--- src/rtl/disp_argmin_sequencer.sv ---
// Serial winner-take-all over NUM_CANDIDATES costs per pixel, one cost per cycle.
// Emits the minimum cost and its disparity index over a valid/ready output.
module disp_argmin_sequencer #(
  parameter int VALUE_WIDTH    = 8,
  parameter int KEY_WIDTH      = 3,
  parameter int NUM_CANDIDATES = 8
) (
  input  logic                   clk,
  input  logic                   rst_n,
  input  logic                   clear,
  input  logic                   s_valid,
  output logic                   s_ready,
  input  logic [VALUE_WIDTH-1:0] s_cost,
  output logic                   m_valid,
  input  logic                   m_ready,
  output logic [VALUE_WIDTH-1:0] m_min_cost,
  output logic [KEY_WIDTH-1:0]   m_min_disp,
  output logic                   busy
);

  generate
    if (VALUE_WIDTH <= 0 || KEY_WIDTH <= 0 || NUM_CANDIDATES < 2 ||
        (2 ** KEY_WIDTH) < NUM_CANDIDATES) begin : g_bad_params
      $error("disp_argmin_sequencer: illegal parameter combination");
    end
  endgenerate

  localparam logic [KEY_WIDTH-1:0] LAST_IDX = KEY_WIDTH'(NUM_CANDIDATES - 1);

  typedef enum logic [1:0] {
    IDLE  = 2'd0,
    ACCUM = 2'd1,
    HOLD  = 2'd2
  } state_t;

  state_t                 state, state_next;
  logic [KEY_WIDTH-1:0]   cand_cnt, cnt_next;
  logic [VALUE_WIDTH-1:0] run_cost, cost_next;
  logic [KEY_WIDTH-1:0]   run_disp, disp_next;
  logic [VALUE_WIDTH-1:0] out_cost_next;
  logic [KEY_WIDTH-1:0]   out_disp_next;
  logic                   accept;
  logic                   new_wins;
  logic [VALUE_WIDTH-1:0] win_cost;
  logic [KEY_WIDTH-1:0]   win_disp;

  // In HOLD a candidate may only enter in the cycle the result drains.
  assign s_ready = !clear && ((state == HOLD) ? m_ready : 1'b1);
  assign accept  = s_valid && s_ready;
  assign m_valid = (state == HOLD);
  assign busy    = (state == ACCUM);

  // Strict less-than: ties keep the earlier (lower) disparity.
  assign new_wins = (s_cost < run_cost);
  assign win_cost = new_wins ? s_cost : run_cost;
  assign win_disp = new_wins ? cand_cnt : run_disp;

  always_comb begin
    state_next    = state;
    cnt_next      = cand_cnt;
    cost_next     = run_cost;
    disp_next     = run_disp;
    out_cost_next = m_min_cost;
    out_disp_next = m_min_disp;
    if (clear) begin
      state_next = IDLE;
      cnt_next   = '0;
    end else begin
      unique case (state)
        IDLE: begin
          if (accept) begin
            cost_next  = s_cost;
            disp_next  = '0;
            cnt_next   = KEY_WIDTH'(1);
            state_next = ACCUM;
          end
        end
        ACCUM: begin
          if (accept) begin
            cost_next = win_cost;
            disp_next = win_disp;
            cnt_next  = cand_cnt + KEY_WIDTH'(1);
            if (cand_cnt == LAST_IDX) begin
              out_cost_next = win_cost;
              out_disp_next = win_disp;
              cnt_next      = '0;
              state_next    = HOLD;
            end
          end
        end
        HOLD: begin
          if (m_ready) begin
            if (accept) begin
              cost_next  = s_cost;
              disp_next  = '0;
              cnt_next   = KEY_WIDTH'(1);
              state_next = ACCUM;
            end else begin
              state_next = IDLE;
            end
          end
        end
        default: begin
          state_next = IDLE;
          cnt_next   = '0;
        end
      endcase
    end
  end

  always_ff @(posedge clk or negedge rst_n) begin
    if (!rst_n) begin
      state      <= IDLE;
      cand_cnt   <= '0;
      run_cost   <= '0;
      run_disp   <= '0;
      m_min_cost <= '0;
      m_min_disp <= '0;
    end else begin
      state      <= state_next;
      cand_cnt   <= cnt_next;
      run_cost   <= cost_next;
      run_disp   <= disp_next;
      m_min_cost <= out_cost_next;
      m_min_disp <= out_disp_next;
    end
  end

endmodule

--- config.mk ---
export PLATFORM = asap7
export DESIGN_NAME = disp_argmin_sequencer
export DESIGN_NICKNAME = d
export VERILOG_FILES = /design/src/rtl/disp_argmin_sequencer.sv
export SDC_FILE = /design/constraint.sdc
export NUM_CORES = 1
export LEC_CHECK = 0
export BUFFER_PORTS_ARGS = -buffer_cell BUFx2_ASAP7_75t_R
export CAP_MARGIN = 20
export CORE_MARGIN = 1
export CORE_UTILIZATION = 55
export CORNER = BC
export DETAILED_ROUTE_END_ITERATION = 10
export PLACE_DENSITY = 0.81
export SLEW_MARGIN = 5
export SYNTH_ARGS = -nofsm -noshare
export SYNTH_HDL_FRONTEND = slang
export SYNTH_SLANG_ARGS = --single-unit
export TNS_END_PERCENT = 20
--- constraint.sdc ---
# times in ps, capacitances in fF
create_clock -name clk -period 261 [get_ports clk]
set_input_delay 26.1 -clock clk [delete_from_list [all_inputs] [get_ports clk]]
set_output_delay 26.1 -clock clk [all_outputs]
set_load 2 [all_outputs]
==> metrics.md, run 1 <==
| Metric | Value |
|---|---|
| M2 WL | 163 um |
| Leakage | 13.8 nW |
| Detailed Place HPWL | 326 um |
| GRT Resource Usage Total | 7.15% |
| Clk slew on worst S/H paths | 32 ps |
| CTS H-tree depth | 1 |
| Critical path buffer and inverter count | 0 |
| Sequential-to-total area share from yosys stat | 42.6% |
| FILL cells | 220 |
| Largest net degree at the start of global routing | 28 |
| CP delay by family, top | simple AND/OR/NAND/NOR gates |
| Internal power | 0.228 mW |
| Via-to-Cell Ratio | 6.26 |
| YS warnings | 1 |
| Starting Density | 56.7% |
| CTS tree | built |
| CP Data Arrival Time | 251 ps |
| Max-Slew Margin vs Limit | 72.2% |
| Clk Latency, worst-skew pair | 38 ps |
| Pwr dens | 12600 nW/um^2 |
| First-pass GRT wire length | 696 um |
| Slowest CP cell | DFFASRHQNx1 |
| Post-CTS Hold Buffers | 2 |
| Setup Skew | 3.20 ps |
| Status | finished clean |
| Non-filler instance count after layout | 280 |
| Sequential share of power | 40.7% |
| Post-synth cell types | 31 |
| Sum Neg Setup Slack | 0 ps |
| Post-CTS setup buffer count | 0 |
| Hold Slack | 1.30 ps |
| Vias in the first global route | 1608 |
| Mapped cell area | 24.0 um^2 |
| Final Hold Viols | 0 |
| Seq cells post-synth | 27 |
| IO Pins | 27 |
| Final Net Count | 246 |
| Row cnt | 24 |
| Area grow syn2layout | 20.5% |
| Max cap viols | 0 |
| # diodes | 0 |
| Period minus WS final | 227 ps |
| Highest metal layer with signal wires | M5 |
| Antenna viol nets, final | 0 |
| F_max | 4.40 GHz |
| CP Cell Sequence | XNOR2x1 > OR5x1 > AO21x1 > AND2x2 > OAI22x1 |
| Crit start category | flip-flop |
| Logic pwr share | 35.1% |
| Max VDD drop | 0.00354 V |
| Core footprint | 42.3 um^2 |
| Critical path endpoint category | flip-flop |
| Drt wl/cell | 1.50 um |
| Most frequent cells in the layout | INVx1, BUFx2, DFFASRHQNx1, TIEHIx1, AO21x1 |
| # resized after CTS | 0 |
| Clock Power Share | 24.2% |
| Clock buffer depth | 2 |
| Routed vias | 1754 |
| Worst-margin pin slew | 88.9 ps |
| Clock sink count | 27 |
| Ys async rst share | 100% |
| Commonest non-fill, non-tap cell in the layout | INVx1 |
| Cells after Synth | 176 |
| Net Sw Frac | 37.6% |
| Synth Flop Type | DFFASRHQNx1 |
| GPL Wtd Cong | 0.516 |
| TritonRoute pass-1 iters | 4 |
| Post-Syn Area per Cell | 0.136 um^2 |
| CTS buffer count | 3 |
| Kind of critical path | reg2reg |
| Die Width | 8.61 um |
| Root Driver | BUFx2 |
| Max-slew violations | 0 |
| DR DRC count | 0 |
| Placed cells | 272 |
| Unrepaired setup endpoints after global routing | false |
| Port bufs | 26 |
| Worst-path maximum fanout | 11 |
| Number of DRC markers in iteration 0 | 71 |
| M3 WL | 209 um |
| HP Class | in2reg |
| WL M4 | 33 um |
| P_sw | 0.137 mW |
| Routed wire length | 420 um |
| DIE HEIGHT | 8.61 um |
| Grt ovf | 0 |
| Data required time of the worst path | 285 ps |
| Largest stage delay, worst path | 62 ps |
| Die Area | 74.1 um^2 |
| Period utilisation layout | 87.1% |
| Setup-failing EPs final | 0 |
| Share of layout cells above drive strength 1 | 26.3% |
through the flow:
stage	power, mW	area, um^2	worst slack [ps]	utilization (%)
2_1_floorplan	0.255	25.2	48.9	-
3_3_place_gp	0.277	28.2	43.4	66.6
3_5_place_dp	0.279	28.2	40.5	66.6
4_1_cts	0.365	28.8	35.2	68.0
5_1_grt	0.377	28.9	30.4	68.3
6_report	0.366	28.9	33.7	68.3
kinds of logic after synthesis:
kind of cell / count (synthesis) / synth area share (%)
XOR/XNOR: 5 / 3.40
flip-flops: 27 / 42.6
AND/OR/NAND/NOR: 44 / 17.0
buffers and inverters: 42 / 8.44
adder cells (fa/ha/maj): 1 / 0.546
other: 1 / 0.182
AO/OA/AOI/OAI: 56 / 27.8
worst min-delay path, delay by kind of cell:
kind            cells  cell delay [ps]
buf+inv             2               21
compound gates      1                6
flip-flops by register name, indices dropped and copies added, names as in the netlist:
register    flops
m_min_cost      8
run_disp        3
run_cost        8
state           2
m_min_disp      3
cand_cnt        3
routing by layer:
metal | GRT usage (%) | vias to the layer above
M1 | - | 702
M2 | 16.4 | 942
M3 | 14.3 | 94
M4 | 1.48 | 16
M5 | 2.53 | 0
M6 | 0 | 0
M7 | 0 | -
cell usage after synthesis, types with 2 or more instances:
library cell   n  area, um^2
OA211x2        9        1.05
OR4x1          3       0.306
AND4x1         2       0.204
AO32x1         4       0.467
XNOR2x2        4       0.642
BUFx2          6       0.437
AND2x2         7       0.612
NAND2x1        6       0.525
AO221x1        7        1.02
AO22x1         2       0.262
OAI22x1        7        1.02
DFFASRHQNx1   27        10.2
INVx1         35        1.53
NOR2x1         8       0.700
AOI22x1        2       0.292
OR3x1          2       0.175
AND5x1         2       0.233
AO21x1        17        1.49
AOI21x1        4       0.467
AND3x1        11       0.962
layout make-up:
class	instances	area, um^2	area share (%)
tap	48	1.40	4.84
inverter	36	1.59	5.49
sequential	27	10.2	35.4
clock buffer	4	0.452	1.56
multi-input combinational	106	11.7	40.5
timing repair buffer	32	2.36	8.17
tie	27	1.18	4.08
power by group through the flow:
stage | Sequential, mW | Combinational [mW] | Clock (mW)
6_report | 0.149 | 0.128 | 0.0884
5_1_grt | 0.150 | 0.135 | 0.0923
4_1_cts | 0.149 | 0.128 | 0.0889
3_5_place_dp | 0.152 | 0.127 | 0
3_3_place_gp | 0.151 | 0.126 | 0
2_1_floorplan | 0.150 | 0.105 | 0
final timing paths:
check | start | end | slack, ps | cells after the start
worst max register to register | run_cost[7]$_DFFE_PN0P_ | run_cost[1]$_DFFE_PN0P_ | 34 | 5
min in group asynchronous | rst_n | m_min_cost[7]$_DFFE_PN0P_ | 5 | 2
worst min register to register | m_min_disp[1]$_DFFE_PN0P_ | m_min_disp[1]$_DFFE_PN0P_ | 41 | 1
worst max-delay path | run_cost[7]$_DFFE_PN0P_ | run_cost[1]$_DFFE_PN0P_ | 34 | 5
max in group asynchronous | rst_n | state[1]$_DFFE_PN0P_ | 231 | 2
worst min-delay path | s_cost[6] | run_cost[6]$_DFFE_PN0P_ | 1 | 3
Note: power is estimated with default switching activity, not from simulation.
==> run 2: changes to the inputs <==
--- a/config.mk
+++ b/config.mk
@@ -10,8 +10,10 @@
 export CORE_MARGIN = 1
 export CORE_UTILIZATION = 55
 export CORNER = BC
+export CTS_BUF_LIST = BUFx2_ASAP7_75t_R BUFx4_ASAP7_75t_R BUFx8_ASAP7_75t_R
 export DETAILED_ROUTE_END_ITERATION = 10
 export PLACE_DENSITY = 0.81
+export SETUP_SLACK_MARGIN = 50.0
 export SLEW_MARGIN = 5
 export SYNTH_ARGS = -nofsm -noshare
 export SYNTH_HDL_FRONTEND = slang
==> metrics.md, run 2 (synthesis results as in run 1) <==
| Metric | Value |
|---|---|
| Design Power | 0.361 mW |
| Max cap viols | 0 |
| Clk Latency, worst-skew pair | 38 ps |
| Area grow syn2layout | 23.8% |
| Final Hold Viols | 0 |
| Core footprint | 42.3 um^2 |
| Highest metal layer with signal wires | M5 |
| Min setup slack post-route | 53.5 ps |
| Period utilisation layout | 79.5% |
| Antenna viol nets, final | 0 |
| Leakage | 14.8 nW |
| Root Driver | BUFx2 |
| Setup-failing EPs final | 0 |
| Pwr dens | 12100 nW/um^2 |
| Grt ovf | 0 |
| Area after DPL | 28.2 um^2 |
| Critical path endpoint category | flip-flop |
| F_max | 4.82 GHz |
| Crit start category | flip-flop |
| Period minus WS final | 208 ps |
| # diodes | 0 |
| Die Area | 74.1 um^2 |
| TritonRoute pass-1 iters | 3 |
| CTS H-tree depth | 1 |
| Drt wl/cell | 1.53 um |
| Critical R2R Launch | run_cost[5]$_DFFE_PN0P_ |
| FF-to-FF path depth | 6 |
| Via-to-Cell Ratio | 6.39 |
| Max-Slew Margin vs Limit | 73.1% |
| Hold_sp | m_ready |
| CTS tree | built |
| Placed cells | 272 |
| Clock buffer depth | 2 |
| Data required time of the worst path | 286 ps |
| DR DRC count | 0 |
| Unrepaired setup endpoints after global routing | true |
| Fin area | 29.7 um^2 |
| Commonest non-fill, non-tap cell in the layout | INVx1 |
| Worst hold path cell count | 3 |
| Setup Skew | 3.80 ps |
| First-pass GRT wire length | 753 um |
| CP delay by family, top | compound AO/OA/AOI/OAI gates |
| HP Class | in2reg |
| Vias in the first global route | 1730 |
| Max VDD drop | 0.00245 V |
| Largest net degree at the start of global routing | 28 |
| GPL Wtd Cong | 0.516 |
| CP Cell Sequence | BUFx3 > AO22x1 > OR5x1 > AO21x2 > AOI22x1 > AO32x1 |
| Clk slew on worst S/H paths | 33 ps |
| Non-filler instance count after layout | 289 |
| DIE HEIGHT | 8.61 um |
| CP Data Arrival Time | 233 ps |
| Largest stage delay, worst path | 48 ps |
| GRT Resource Usage Total | 7.68% |
| Routed wire length | 443 um |
| Sum Neg Setup Slack | 0 ps |
| Final Net Count | 255 |
| Port bufs | 26 |
| Crit path depth | 6 |
| Max-slew violations | 0 |
| Detailed Place HPWL | 337 um |
| Worst-margin pin slew | 86.2 ps |
| Kind of critical path | reg2reg |
| CP startpoint | run_cost[5]$_DFFE_PN0P_ |
| Setup slack after placement | 40.8 ps |
| Most frequent cells in the layout | INVx1, BUFx2, DFFASRHQNx1, TIEHIx1, AO21x1 |
| Slowest CP cell | DFFASRHQNx1 |
| Status | finished clean |
| Starting Density | 56.7% |
| IO Pins | 27 |
| Row cnt | 24 |
| Top Registers | m_min_cost (8), run_cost (8) |
| WL M4 | 40 um |
| Clock sink count | 27 |
| Worst-path maximum fanout | 11 |
| M3 WL | 230 um |
| CTS buffer count | 3 |
| Number of DRC markers in iteration 0 | 96 |
| Critical path buffer and inverter count | 1 |
| Routed vias | 1847 |
| Die Width | 8.61 um |
| M2 WL | 156 um |
| Share of layout cells above drive strength 1 | 29.5% |
[run 2: timing repair]
| item | 4_1_cts | 5_1_grt |
|---|---|---|
| pin swaps | 0 | 1 |
| endpoints found under the setup margin | 10 | 7 |
| setup buffers | 8 | 1 |
| hold endpoints to repair | 29 | 1 |
| hold buffers | 3 | 1 |
| gates resized for setup | 2 | 2 |
[run 2: layout make-up]
| type | instances | area (um^2) |
|---|---|---|
| fill | 241 | 12.6 |
| multi-input combinational | 106 | 11.8 |
| clock buffer | 3 | 0.219 |
| tap | 48 | 1.40 |
| inverter | 36 | 1.59 |
| clock inverter | 1 | 0.0583 |
| timing repair buffer | 41 | 3.27 |
| tie | 27 | 1.18 |
| sequential | 27 | 10.2 |
[run 2: worst paths after layout]
check	endpoint	slack [ps]
setup / recovery	run_disp[2]$_DFFE_PN0P_	53
hold / removal	state[1]$_DFFE_PN0P_	1
setup reg to reg	run_disp[2]$_DFFE_PN0P_	53
hold reg to reg	m_min_disp[1]$_DFFE_PN0P_	41
max in group asynchronous	cand_cnt[2]$_DFFE_PN0P_	234
min in group asynchronous	m_min_cost[5]$_DFFE_PN0P_	6
[run 2: layer usage]
layer	vias up	track usage (%)
M2	1005	16.1
M1	719	-
M6	0	0
M5	0	2.76
M7	-	0
M4	16	1.92
M3	107	16.3
[run 2: per-stage QoR]
stage	hold WS, ps	util [%]
after floorplan	9.20	-
after global placement	39.3	66.6
after detailed placement	39.9	66.6
after CTS	0.296	69.7
after global routing	-0.168	70.2
final	1.14	70.2
[run 2: worst min-delay path, cell delays in order]
cell and delay (ps):
BUFx2 12, OR4x1 12, NAND2x1 5
[run 2: power by group]
group	internal (mW)	switching, mW
Sequential	0.128	0.0171
Clock	0.0172	0.0477
Combinational	0.0728	0.0786
Total	0.218	0.143
==> run 3: changes to the inputs <==
==> constraint.sdc (replaced) <==
# times in ps, capacitances in fF
create_clock -name clk -period 210 [get_ports clk]
set_input_delay 21 -clock clk [delete_from_list [all_inputs] [get_ports clk]]
set_output_delay 21 -clock clk [all_outputs]
set_load 2 [all_outputs]
==> metrics.md, run 3 (synthesis results as in run 1) <==
| Metric | Value |
|---|---|
| Period utilisation layout | 91.3% |
| Setup Skew | 3.79 ps |
| Min setup slack post-route | 18.3 ps |
| Slowest CP cell | DFFASRHQNx1 |
| Die Width | 8.61 um |
| Worst-margin pin slew | 86.4 ps |
| Critical path endpoint category | flip-flop |
| Clk Latency, worst-skew pair | 37 ps |
| Routed wire length | 456 um |
| Routed vias | 1882 |
| Status | finished clean |
| GPL Wtd Cong | 0.511 |
| Area grow syn2layout | 29.4% |
| CTS H-tree depth | 1 |
| DR DRC count | 0 |
| Pwr dens | 14900 nW/um^2 |
| CTS buffer count | 3 |
| Non-filler instance count after layout | 303 |
| Final Hold Viols | 0 |
| Max VDD drop | 0.00437 V |
| IO Pins | 27 |
| Period minus WS final | 192 ps |
| Worst-path maximum fanout | 9 |
| Data required time of the worst path | 235 ps |
| Via-to-Cell Ratio | 6.21 |
| CTS tree | built |
| Die Area | 74.1 um^2 |
| Detailed Place HPWL | 349 um |
| Number of DRC markers in iteration 0 | 69 |
| Kind of critical path | reg2reg |
| Crit start category | flip-flop |
| Max-Slew Margin vs Limit | 73.0% |
| Top Registers | m_min_cost (8), run_cost (8) |
| Fin area | 31.1 um^2 |
| Area after DPL | 29.1 um^2 |
| Vias in the first global route | 1811 |
| Clock sink count | 27 |
| Port bufs | 26 |
| First-pass GRT wire length | 774 um |
| Setup slack after placement | 14.7 ps |
| Clock buffer depth | 2 |
| GRT Resource Usage Total | 7.85% |
| Commonest non-fill, non-tap cell in the layout | BUFx2 |
| Largest stage delay, worst path | 49 ps |
| F_max | 5.22 GHz |
| Grt ovf | 0 |
| Largest net degree at the start of global routing | 28 |
| Max-slew violations | 0 |
| Row cnt | 24 |
| Root Driver | BUFx2 |
| CP Cell Sequence | XNOR2x2 > OR5x1 > AOI21x1 > OA211x2 > AO221x1 |
| Placed cells | 282 |
| Most frequent cells in the layout | BUFx2, INVx1, DFFASRHQNx1, TIEHIx1, BUFx3 |
| Setup-failing EPs final | 0 |
| Antenna viol nets, final | 0 |
| Max cap viols | 0 |
| Drt wl/cell | 1.50 um |
| Final Net Count | 269 |
| Starting Density | 56.7% |
| Core footprint | 42.3 um^2 |
| Unrepaired setup endpoints after global routing | true |
| DIE HEIGHT | 8.61 um |
| Leakage | 16.0 nW |
| CP Data Arrival Time | 217 ps |
| # diodes | 0 |
| Share of layout cells above drive strength 1 | 34.5% |
| Clk slew on worst S/H paths | 31 ps |
| HP Class | in2reg |
| Sum Neg Setup Slack | 0 ps |
| Util after Layout | 73.4% |
| TritonRoute pass-1 iters | 3 |
run 3: cell types whose count changed in the layout (fill, tap and decap cells not counted), sizes merged:
cell	delta
BUF	+15
INV	-1
run 3: path summary, 6_finish.rpt:
| path | start | end | slack, ps | cells past startpoint |
|---|---|---|---|---|
| setup / recovery | run_cost[6]$_DFFE_PN0P_ | m_min_cost[2]$_DFFE_PN0P_ | 18 | 5 |
| hold / removal | s_cost[7] | run_cost[7]$_DFFE_PN0P_ | 1 | 2 |
| setup reg to reg | run_cost[6]$_DFFE_PN0P_ | m_min_cost[2]$_DFFE_PN0P_ | 18 | 5 |
| hold reg to reg | m_min_disp[1]$_DFFE_PN0P_ | m_min_disp[1]$_DFFE_PN0P_ | 41 | 1 |
| max in group asynchronous | rst_n | run_disp[0]$_DFFE_PN0P_ | 187 | 2 |
| min in group asynchronous | rst_n | m_min_cost[3]$_DFFE_PN0P_ | 5 | 2 |
run 3: worst max-delay path: cells and delay by family, from the launching register on:
kind / cells / cell delay (ps)
compound gates: 3 / 66
xor+xnor: 1 / 28
simple gates: 1 / 36
flops: 1 / 49
run 3: timing repair:
| action | in CTS | in global routing |
|---|---|---|
| hold buffers | 10 | 0 |
| pin swaps | 3 | 2 |
| gates resized for setup | 4 | 0 |
| setup endpoints to repair | 27 | 27 |
| setup buffers | 7 | 0 |
| endpoints found under the hold margin | 35 | 0 |
run 3: report_power, final:
group	switching (mW)	internal (mW)
Combinational	0.105	0.100
Sequential	0.0168	0.159
Clock	0.0558	0.0257
Total	0.178	0.284
run 3: per-layer routing:
layer / vias up / global-route usage [%] / wire [um]
M6: 0 / 0 / 0
M3: 102 / 17.0 / 237
M2: 1019 / 16.4 / 162
M1: 747 / - / -
M5: 0 / 2.53 / 15
M7: - / 0 / 0
M4: 14 / 1.97 / 41
run 3: per-stage QoR:
step | power [mW] | hold slack, ps
final | 0.462 | 1.37
after global routing | 0.476 | 0.295
after CTS | 0.462 | 0.922
after detailed placement | 0.365 | 37.0
after global placement | 0.363 | 36.6
after floorplan | 0.318 | 4.10
run 3: final cells by class:
cell class	count	area, um^2
Fill cell	217	11.3
Inverter	36	1.59
Clock buffer	4	0.292
Tap cell	48	1.40
Multi-Input combinational cell	106	12.0
Sequential cell	27	10.2
Timing Repair Buffer	55	4.34
Tie cell	27	1.18
